**src/rtl/fetch_pkg.sv**
```systemverilog
// Shared constants, FSM encoding and instruction field helpers for the
// fetch/memory sequencer.
package fetch_pkg;

    localparam int FP_ADDR_W = 5;
    localparam int FP_DATA_W = 8;
    localparam int OPC_MSB   = 7;
    localparam int OPC_LSB   = 5;

    typedef logic [2:0] state_t;

    localparam state_t S_IDLE    = 3'd0;
    localparam state_t S_F_ISSUE = 3'd1;
    localparam state_t S_F_WAIT  = 3'd2;
    localparam state_t S_D_ISSUE = 3'd3;
    localparam state_t S_D_WAIT  = 3'd4;

    function automatic logic [OPC_MSB-OPC_LSB:0] opcode_of(
        input logic [FP_DATA_W-1:0] instr
    );
        return instr[OPC_MSB:OPC_LSB];
    endfunction

endpackage

```
**src/rtl/fetch_pf_slot.sv**
```systemverilog
// One-entry prefetch buffer: valid bit plus data register.
// Flush wins over fill, fill wins over take.
module fetch_pf_slot
    import fetch_pkg::*;
#(
    parameter int DATA_W = FP_DATA_W
) (
    input  logic              i_clk,
    input  logic              i_rst,
    input  logic              i_flush,
    input  logic              i_fill,
    input  logic [DATA_W-1:0] i_fill_data,
    input  logic              i_take,
    output logic              o_valid,
    output logic [DATA_W-1:0] o_data
);

    logic              r_valid;
    logic [DATA_W-1:0] r_data;

    always_ff @(posedge i_clk or posedge i_rst) begin
        if (i_rst) begin
            r_valid <= 1'b0;
            r_data  <= '0;
        end else if (i_flush) begin
            r_valid <= 1'b0;
        end else if (i_fill) begin
            r_valid <= 1'b1;
            r_data  <= i_fill_data;
        end else if (i_take) begin
            r_valid <= 1'b0;
        end
    end

    assign o_valid = r_valid;
    assign o_data  = r_data;

endmodule

```
**src/rtl/fetch_mem_sequencer.sv**
```systemverilog
// Sole master of the 32x8 sync memory: owns PC/IR, arbitrates fetch vs data.
// Optional FETCH_PREFETCH_EN adds a one-entry prefetch slot.
module fetch_mem_sequencer
    import fetch_pkg::*;
#(
    parameter int                ADDR_W   = FP_ADDR_W,
    parameter int                DATA_W   = FP_DATA_W,
    parameter logic [ADDR_W-1:0] RESET_PC = '0
) (
    input  logic              i_clk,
    input  logic              i_rst,
    input  logic              i_fetch_req,
    input  logic              i_pc_load,
    input  logic [ADDR_W-1:0] i_pc_target,
    output logic [ADDR_W-1:0] o_pc,
    output logic [DATA_W-1:0] o_ir,
    output logic              o_ir_valid,
    input  logic              i_d_req,
    input  logic              i_d_we,
    input  logic [ADDR_W-1:0] i_d_addr,
    input  logic [DATA_W-1:0] i_d_wdata,
    output logic              o_d_ack,
    output logic [DATA_W-1:0] o_d_rdata,
    output logic              o_mem_we,
    output logic              o_mem_re,
    output logic [ADDR_W-1:0] o_mem_addr,
    output logic [DATA_W-1:0] o_mem_wd,
    input  logic [DATA_W-1:0] i_mem_rdata
);

    state_t            r_state;
    logic [ADDR_W-1:0] r_pc;
    logic [ADDR_W-1:0] r_mem_addr;
    logic [DATA_W-1:0] r_ir;
    logic [DATA_W-1:0] r_d_rdata;
    logic [DATA_W-1:0] r_mem_wd;
    logic              r_ir_valid;
    logic              r_d_ack;
    logic              r_mem_we;
    logic              r_mem_re;
    logic              r_d_we;
    logic              w_idle_free;
    logic              w_fetch_to_ir;

    assign w_idle_free = (r_state == S_IDLE) && !i_pc_load;

`ifdef FETCH_PREFETCH_EN
    logic              r_pf_busy;
    logic              w_pf_valid;
    logic              w_pf_fill;
    logic              w_pf_take;
    logic              w_pf_start;
    logic [DATA_W-1:0] w_pf_data;

    assign w_pf_take  = w_idle_free && !i_d_req && i_fetch_req && w_pf_valid;
    assign w_pf_start = w_idle_free && !i_d_req && !i_fetch_req && !w_pf_valid;
    assign w_pf_fill  = (r_state == S_F_WAIT) && r_pf_busy && !i_pc_load;
    assign w_fetch_to_ir = !i_pc_load && !r_pf_busy;

    fetch_pf_slot #(
        .DATA_W (DATA_W)
    ) u_pf_slot (
        .i_clk       (i_clk),
        .i_rst       (i_rst),
        .i_flush     (i_pc_load),
        .i_fill      (w_pf_fill),
        .i_fill_data (i_mem_rdata),
        .i_take      (w_pf_take),
        .o_valid     (w_pf_valid),
        .o_data      (w_pf_data)
    );

    // Marks the in-flight fetch as a prefetch so F_WAIT fills the slot.
    always_ff @(posedge i_clk or posedge i_rst) begin
        if (i_rst) begin
            r_pf_busy <= 1'b0;
        end else if (w_pf_start) begin
            r_pf_busy <= 1'b1;
        end else if ((r_state == S_F_WAIT) ||
                     ((r_state == S_F_ISSUE) && i_pc_load)) begin
            r_pf_busy <= 1'b0;
        end
    end
`else
    assign w_fetch_to_ir = !i_pc_load;
`endif

    always_ff @(posedge i_clk or posedge i_rst) begin
        if (i_rst) begin
            r_state    <= S_IDLE;
            r_pc       <= RESET_PC;
            r_ir       <= '0;
            r_ir_valid <= 1'b0;
            r_d_ack    <= 1'b0;
            r_d_rdata  <= '0;
            r_d_we     <= 1'b0;
            r_mem_we   <= 1'b0;
            r_mem_re   <= 1'b0;
            r_mem_addr <= '0;
            r_mem_wd   <= '0;
        end else begin
            r_d_ack <= 1'b0;
            if (i_pc_load) begin
                r_pc       <= i_pc_target;
                r_ir_valid <= 1'b0;
            end
            case (r_state)
                S_IDLE: begin
                    if (w_idle_free) begin
                        if (i_d_req) begin
                            r_state    <= S_D_ISSUE;
                            r_d_we     <= i_d_we;
                            r_mem_we   <= i_d_we;
                            r_mem_re   <= !i_d_we;
                            r_mem_addr <= i_d_addr;
                            r_mem_wd   <= i_d_wdata;
                        end
`ifdef FETCH_PREFETCH_EN
                        else if (w_pf_take) begin
                            r_ir       <= w_pf_data;
                            r_ir_valid <= 1'b1;
                            r_pc       <= r_pc + 1'b1;
                        end else if (w_pf_start) begin
                            r_state    <= S_F_ISSUE;
                            r_mem_re   <= 1'b1;
                            r_mem_addr <= r_pc;
                        end
`endif
                        else if (i_fetch_req) begin
                            r_state    <= S_F_ISSUE;
                            r_mem_re   <= 1'b1;
                            r_mem_addr <= r_pc;
                            r_ir_valid <= 1'b0;
                        end
                    end
                end
                S_F_ISSUE: begin
                    r_mem_re <= 1'b0;
                    r_state  <= i_pc_load ? S_IDLE : S_F_WAIT;
                end
                S_F_WAIT: begin
                    r_state <= S_IDLE;
                    if (w_fetch_to_ir) begin
                        r_ir       <= i_mem_rdata;
                        r_ir_valid <= 1'b1;
                        r_pc       <= r_pc + 1'b1;
                    end
                end
                S_D_ISSUE: begin
                    r_mem_we <= 1'b0;
                    r_mem_re <= 1'b0;
                    r_state  <= S_D_WAIT;
                end
                S_D_WAIT: begin
                    r_state <= S_IDLE;
                    r_d_ack <= 1'b1;
                    if (!r_d_we) begin
                        r_d_rdata <= i_mem_rdata;
                    end
                end
                default: begin
                    r_state  <= S_IDLE;
                    r_mem_we <= 1'b0;
                    r_mem_re <= 1'b0;
                end
            endcase
        end
    end

    assign o_pc       = r_pc;
    assign o_ir       = r_ir;
    assign o_ir_valid = r_ir_valid;
    assign o_d_ack    = r_d_ack;
    assign o_d_rdata  = r_d_rdata;
    assign o_mem_we   = r_mem_we;
    assign o_mem_re   = r_mem_re;
    assign o_mem_addr = r_mem_addr;
    assign o_mem_wd   = r_mem_wd;

endmodule

```
**config.mk**
```make
export PLATFORM = asap7
export DESIGN_NAME = fetch_mem_sequencer
export DESIGN_NICKNAME = d
export VERILOG_FILES = /design/src/rtl/fetch_pkg.sv /design/src/rtl/fetch_pf_slot.sv /design/src/rtl/fetch_mem_sequencer.sv
export SDC_FILE = /design/constraint.sdc
export NUM_CORES = 1
export LEC_CHECK = 0
export ABC_AREA = 1
export CORE_MARGIN = 1
export CORE_UTILIZATION = 40
export CORNER = BC
export DETAILED_ROUTE_END_ITERATION = 7
export DONT_BUFFER_PORTS = 1
export SKIP_LAST_GASP = 1
export SLEW_MARGIN = 25
export SYNTH_ARGS = -nofsm -noshare
export SYNTH_HDL_FRONTEND = slang
export SYNTH_SLANG_ARGS = --single-unit
```
**constraint.sdc**
```tcl
# times in ps, capacitances in fF
create_clock -name i_clk -period 210 [get_ports i_clk]
set_clock_uncertainty 20 [all_clocks]
set_input_delay 31.5 -clock i_clk [delete_from_list [all_inputs] [get_ports i_clk]]
set_output_delay 31.5 -clock i_clk [all_outputs]
set_load 2 [all_outputs]
```
==> results of run 1 <==
-- cells by family after synthesis --
| family | count (synthesis) |
|---|---|
| AO/OA/AOI/OAI | 51 |
| XOR/XNOR | 1 |
| buffers and inverters | 65 |
| flip-flops | 42 |
| other | 1 |
| AND/OR/NAND/NOR | 73 |
-- where the power goes --
part	switching (mW)	internal, mW	leakage, nW
Sequential	0.0648	0.466	4.79
Clock	0.112	0.0445	0.446
Combinational	0.345	0.272	14.0
Total	0.521	0.783	19.3
-- path summary, 6_finish.rpt --
check / from / end / slack [ps] / cells after the start
max: r_state[2] / o_mem_re / 7 / 6
min: i_pc_target[3] / o_pc[3] / 1 / 5
max reg2reg: r_state[2] / o_mem_re / 7 / 6
min reg2reg: o_mem_we / o_mem_we / 19 / 1
max in group asynchronous: i_rst / o_pc[0] / 138 / 4
min in group asynchronous: i_rst / o_ir[6] / 3 / 4
-- worst register-to-register path: stages (launching register included) --
cell and delay [ps]:
DFFASRHQNx1_ASAP7_75t_R 70, BUFx3_ASAP7_75t_R 24, NAND3x1_ASAP7_75t_R 14, NOR2x1_ASAP7_75t_R 20, OR2x2_ASAP7_75t_R 22, OAI21x1_ASAP7_75t_R 8, BUFx2_ASAP7_75t_R 13
-- sequential cells by signal, summed over array words and instances, names as in the netlist, 3 cells and up --
register and count:
o_d_rdata 8, o_ir 8, o_mem_wd 8, o_mem_addr 5
o_pc 5, r_state 3
-- stage by stage --
step           worst slack, ps  cell area, sq um  cells  hold WS, ps
2_1_floorplan             38.2              34.5    274         12.0
3_3_place_gp              19.0              35.7    337         13.5
3_5_place_dp              18.5              35.7    337         13.9
4_1_cts                   3.07              42.4    428        0.113
5_1_grt                   1.92              42.8    432        0.118
6_report                  6.77              42.8    432         1.46
-- metal layers --
metal	vias to the layer above	share of wire, %
M1	924	-
M3	122	47
M2	1222	36
M4	38	11
M5	0	5.9
M7	-	0
M6	0	0
-- area by class of cell --
cell class | instances | area, sq um | share of cell area (%)
Clock buffer | 5 | 0.365 | 0.851
Tie cell | 42 | 1.84 | 4.29
Clock inverter | 3 | 0.292 | 0.681
Timing Repair Buffer | 93 | 6.95 | 16.2
Inverter | 56 | 2.65 | 6.20
Sequential cell | 42 | 15.9 | 37.2
Tap cell | 66 | 1.92 | 4.50
Multi-Input combinational cell | 125 | 12.9 | 30.0
-- cells in the final DEF, fill, tap and decap left out, types with 2 or more instances in the layout --
cell                     synthesis  layout
AND2x2_ASAP7_75t_R               5       5
AND3x1_ASAP7_75t_R              11      11
AO21x1_ASAP7_75t_R              28      28
AOI21x1_ASAP7_75t_R              5       5
BUFx2_ASAP7_75t_R                1      90
BUFx3_ASAP7_75t_R                1       7
DFFASRHQNx1_ASAP7_75t_R         42      42
INVx1_ASAP7_75t_R               52      52
INVx5_ASAP7_75t_R                2       4
NAND2x1_ASAP7_75t_R             18      18
NAND2x2_ASAP7_75t_R              3       3
NAND3x1_ASAP7_75t_R              3       3
NAND3x2_ASAP7_75t_R              2       2
NOR2x1_ASAP7_75t_R              24      24
NOR2x2_ASAP7_75t_R               2       2
NOR3x1_ASAP7_75t_R               3       3
OA21x2_ASAP7_75t_R               9       9
OAI21x1_ASAP7_75t_R              8       8
TIEHIx1_ASAP7_75t_R              1      42
-- timing repair --
action	in CTS	in global routing
setup buffers	0	2
hold endpoints to repair	82	2
hold buffers	83	2
setup endpoints to repair	0	5
==> out/summary.md, run 1 <==
The slowest library cell on the worst path is DFFASRHQNx1_ASAP7_75t_R. Data on the critical path is required at its endpoint by 219 ps. Post-synthesis to final-layout area growth: 31.1%.

The critical path is of the flip-flop to flip-flop type. The DRC violation count after routing came out at 0. The flow ran to the end, and the final reports show no timing, DRC or antenna violations. For the maximum clock insertion buffer count, the log shows 2. The delay of the slowest cell on the worst path works out to 70 ps. The smallest clock period supported by the final layout is computed as 203 ps. For the instance count of the mapped netlist, the log shows 233. The first detailed-routing pass took 3 iterations. The tools report the kind of capture point of the worst setup path as a flip-flop.

After layout, the worst path uses 96.8% of the clock period. For the synthesis warning total, the log shows 1. The transition at the pin with the smallest max-transition slack was 97.3 ps.

The DRC marker count from the first detailed-route iteration is 41. The total area inside the core boundary comes to 79.9 sq um. Once detail routing completed, the nets flagged for antenna violations numbered 0. The logs give 2306 for the total number of vias and 26 for the distinct cell type count of the synthesized netlist. Setup repair after global routing left no endpoint under its margin. Clock latency on the worst-skew pair, taken at its later pin, is 42 ps.

Entering global routing, the biggest net connects 43 pins. The tools report the core utilization of the finished layout as 53.6%. Counting flops and latches in the post-synthesis netlist gives 42.

The most used flip-flop cell after synthesis was DFFASRHQNx1_ASAP7_75t_R. The via count of the first global-routing pass was 2265. The congestion estimate from routability-driven global placement came to 0.526. The commonest cells after synthesis are INVx1_ASAP7_75t_R, DFFASRHQNx1_ASAP7_75t_R, AO21x1_ASAP7_75t_R. M4 routing resource usage after global routing: 3.45%. The synthesized netlist devotes 15.5% of its cell area to compound gates. The kind of cell adding the most delay to the critical path is flip-flops. The tools report the number of endpoints with negative hold slack in the final report as 0. Setup violations remaining at the end of the flow were counted as 0. TritonCTS built the clock tree. CTS built an H-tree with a depth of 2. The critical path contains buffers and inverters numbering 2 combined.

The detailed-route vias per instance was 5.34. The tools report the category of the worst setup path launch point as a flip-flop. The filler cells instantiated in the layout total 435. The final routed wire length divided by cell count came out at 1.49 um. The root buffer cell chosen for the clock tree is BUFx2_ASAP7_75t_R. The floorplan has 33 rows. The final wirelength is 644 um.

The share of synthesized area occupied by flip-flops and latches is 48.8%. DFFASRHQNx1_ASAP7_75t_R takes more of the synthesized area than any other cell. The completed layout was analyzed and its total power is 1.30 mW. In the post-synthesis netlist, the biggest area contributors are DFFASRHQNx1_ASAP7_75t_R, AO21x1_ASAP7_75t_R, INVx1_ASAP7_75t_R. The logs give 69.6% for the worst relative slew slack and 6300 uV for the worst-case vdd ir drop. Setup total negative slack on the finished layout was measured at 0 ps. The logs give 122 sq um for the overall die area and 397 for the number of nets at the end of the flow.

For this configuration, the core starts out at a cell density of 40.9%. The first global-routing pass estimated 1060 um of wire. Along the worst path, the maximum fanout reaches 6. The clock drives 42 sinks. The tools report the M3 track utilization from global routing as 13.4%. Cells with a size suffix above 1 make up 35.2% of the layout. Data arrives at the worst endpoint at 212 ps.

Worst hold path class: input port to flip-flop. The signal on the critical path passes through BUFx3 > NAND3x1 > NOR2x1 > OR2x2 > OAI21x1 > BUFx2. The post-CTS clock slew at the launch and capture registers of the worst setup and hold paths came out at 30 ps. The count of final max-slew check failures is 0. The run gives 4920 MHz as the maximum clock rate. Busiest layer in global routing: M2. After synthesis the cells add up to 32.7 sq um. The total power per unit cell area works out to 30500 mW/mm^2. 0 antenna diodes ended up in the layout.

The number of resized instances in the post-cts repair step came out at 0. Global routing consumed, over all layers together, 6.73% of the routing resources. Total of buffers placed on input and output ports: 0. The M2 wire length was 234 um. The half-perimeter wire length after placement is 438 um. The area fraction in and, or, nand and nor cells after synthesis works out to 23.4%.

After synthesis, the largest family of logic cells by area is simple AND/OR/NAND/NOR gates. For the max capacitance violation total, the log shows 0. The die is 11.0 um tall. The synthesized netlist devotes 0% of its cell area to adder and majority cells. Die extent in x: 11.0 um. M4 wire length: 71 um. The share of flip-flops with an asynchronous set or reset after synthesis is 100%, and the number of buffers created by CTS is 5. The top cell type's share of synthesized area is 48.8%.

The xor-xnor portion of the synthesized cell area was 0.491%; the total global routing overflow was 0. Among all cell types in the netlist, the one instantiated most often is INVx1_ASAP7_75t_R. A synthesized cell averages 0.140 sq um. The analysis attributes to cell leakage a power of 19.3 nW. In this run the count of I/O pins placed on the die edge is 70. Fraction of M2 tracks used by global routing: 13.8%. For the routed length on M3, the log shows 300 um.
No activity file was read; power rests on OpenSTA's default activity.
==> inputs of run 2 (changes only) <==
REMOVE_ABC_BUFFERS = 1   (was unset)
==> out/summary.md, run 2 (synthesized netlist as in run 1, its figures left out) <==
For the critical path data required time, the log shows 217 ps (-2 ps). The flow ran to the end, and the final reports show no timing, DRC or antenna violations. Non-filler instance count after layout: 416 (-3.7%). The number of endpoints with negative hold slack in the final report was 0 (unchanged); the count of antenna diodes in the layout was 0 (unchanged).

The logs give 212 ps (about the same) for the data arrival time at the worst-slack endpoint and 0 (unchanged) for the total global routing overflow. The logs give 79.9 sq um (unchanged) for the area of the placeable core and 0 (unchanged) for the remaining number of nets flagged by the antenna check after routing. The via count of the first global-routing pass is 2190 (-3.3%), and the post-synthesis to final-layout area growth is 27.5%. Number of fillers in the final layout: 450 (+3.4%). The final wirelength is 621 um (-3.6%), and the fraction of M2 tracks used by global routing is 13.4% (-0.41 points). The tools report the number of buffers created by CTS as 5 (unchanged).

The number of resized instances in the post-cts repair step was 0 (unchanged). Maximum clock rate: 4870 MHz (-0.96%). The tools report the DRC violation count after routing as 0 (unchanged). The DRC marker count from the first detailed-route iteration was 81 (+98%); the sink count of the clock tree was 42 (unchanged).

The post-CTS clock slew at the launch and capture registers of the worst setup and hold paths was 26 ps (-4 ps); the leakage power total was 18.9 nW (-1.9%). The kind of capture point of the worst setup path was a flip-flop. Detailed-route vias per instance: 5.42 (+1.6%). The worst hold path class was input port to flip-flop.

The logs give 2256 (-2.2%) for the total number of vias and 0 (unchanged) for the max capacitance violation total. For the M4 routing resource usage after global routing, the log shows 3.48% (+0.033 points). For the count of final max-slew check failures, the log shows 0 (unchanged). The number of placement rows came out at 33 (unchanged). The tools report the worst relative slew slack as 67.5% (-2.1 points). The run gives 336 (-0.30%) as the cell count after placement. Detailed-routing iteration count for the pre-antenna-repair pass: 4 (+1). Half-perimeter wire length after placement: 437 um (-0.37%).

The cell sitting at the root of the clock tree is a BUFx2_ASAP7_75t_R. The die height works out to 11.0 um (unchanged). The busiest layer in global routing is M2. The logs give 6130 uV (-2.7%) for the worst-case vdd ir drop and 2 (unchanged) for the number of H-tree levels.

The total of buffers placed on input and output ports came out at 0 (unchanged). The overall die area came out at 122 sq um (unchanged). The total power per unit cell area is 30000 mW/mm^2 (-1.5%). The maximum clock insertion buffer count was 2 (unchanged). The minimum period implied by the final worst setup slack was 205 ps (+1.96 ps).

Setup repair after global routing left no endpoint under its margin. The number of failing setup endpoints in the final timing report came out at 0 (unchanged). The category of the worst setup path launch point was a flip-flop.

The tools report the placer's final routability congestion estimate as 0.516 (-2.0%). Leaving out fill and tap cells, the most frequent cells in the layout are BUFx2_ASAP7_75t_R, INVx1_ASAP7_75t_R, DFFASRHQNx1_ASAP7_75t_R, TIEHIx1_ASAP7_75t_R, AO21x1_ASAP7_75t_R. For the largest net degree at the start of global routing, the log shows 43 (unchanged). The layout cell share with drive strength beyond 1 came out at 32.3% (-3.0 points). The library cell used most frequently in the layout, excluding fill and tap cells, is BUFx2_ASAP7_75t_R. The critical path class was flip-flop to flip-flop. The tools report the clock latency on the worst-skew pair as 38 ps (-3 ps). The global-route usage over all layers is 6.43% (-0.30 points). The first-pass GRT wire length was 1010 um (-5.0%); the period utilization was 97.7% (+0.93 points).

The tools report the M3 track utilization from global routing as 12.6% (-0.81 points). Highest fanout seen on the critical path: 6 (unchanged). The power after layout was 1.25 mW (-4.2%); the die extent in x was 11.0 um (unchanged). The starting density of the core is 40.9% (unchanged).

The count of pins on the block boundary is 70 (unchanged). Number of nets at the end of the flow: 382 (-3.8%). TritonCTS built the clock tree.

The final routed wire length divided by cell count came out at 1.49 um (+0.14%). The total negative slack is 0 ps (unchanged), and the transition at the pin with the smallest max-transition slack is 104 ps (+6.75 ps).
## run 2: changes by cell type in the layout (fill, tap and decap cells not counted)
cell	change
BUFx2_ASAP7_75t_R	-14
INVx5_ASAP7_75t_R	-2
BUFx6f_ASAP7_75t_R	+1
INVx4_ASAP7_75t_R	-1
## run 2: through the flow
step / hold slack (ps) / util [%] / area (sq um) / worst slack (ps)
detailed placement: 12.8 / 44.6 / 35.6 / 15.3
global route: 0.0764 / 52.1 / 41.6 / 1.66
finish: 1.75 / 52.1 / 41.6 / 4.81
CTS: 0.602 / 51.6 / 41.2 / 2.66
floorplan: 12.0 / - / 33.3 / 21.5
global placement: 12.6 / 44.6 / 35.6 / 18.4
## run 2: layout make-up
| type | instances | area, sq um | area share (%) |
|---|---|---|---|
| Inverter | 56 | 2.65 | 6.37 |
| Sequential cell | 42 | 15.9 | 38.2 |
| Tap cell | 66 | 1.92 | 4.62 |
| Clock buffer | 7 | 0.510 | 1.23 |
| Multi-Input combinational cell | 125 | 12.9 | 30.9 |
| Timing Repair Buffer | 78 | 5.93 | 14.3 |
| Tie cell | 42 | 1.84 | 4.41 |
## run 2: power breakdown
part / internal (mW) / switching [mW] / leakage (nW)
registers: 0.466 / 0.0696 / 4.79
logic: 0.248 / 0.330 / 13.8
clock network: 0.0444 / 0.0913 / 0.304
## run 2: path summary, 6_finish.rpt
check	cells after the start	slack [ps]	end	from
worst max register to register	6	5	o_mem_re	r_state[1]
max in group asynchronous	4	133	r_state[0]	i_rst
worst min register to register	1	19	o_mem_we	o_mem_we
worst max-delay path	6	5	o_mem_re	r_state[1]
min in group asynchronous	4	6	o_mem_wd[0]	i_rst
worst min-delay path	4	2	o_mem_we	i_d_we
## run 2: critical path, stage by stage, from the launching register on
cell	delay, ps
DFFASRHQNx1_ASAP7_75t_R	70
INVx1_ASAP7_75t_R	19
NAND3x1_ASAP7_75t_R	25
NAND2x1_ASAP7_75t_R	17
OR2x2_ASAP7_75t_R	20
OAI21x1_ASAP7_75t_R	8
BUFx2_ASAP7_75t_R	13
## run 2: what timing repair did
action                                 4_1_cts  5_1_grt
hold buffers                                69        0
endpoints found under the hold margin       82        0
setup buffers                                0        4
setup endpoints to repair                    0       10
## run 2: per-layer routing
| layer | vias to the layer above | share of wire [%] | wire length [um] |
|---|---|---|---|
| M1 | 893 | - | - |
| M2 | 1212 | 38 | 233 |
| M3 | 118 | 46 | 287 |
| M4 | 33 | 11 | 70 |
| M5 | 0 | 4.8 | 30 |
| M6 | 0 | 0 | 0 |
| M7 | - | 0 | 0 |
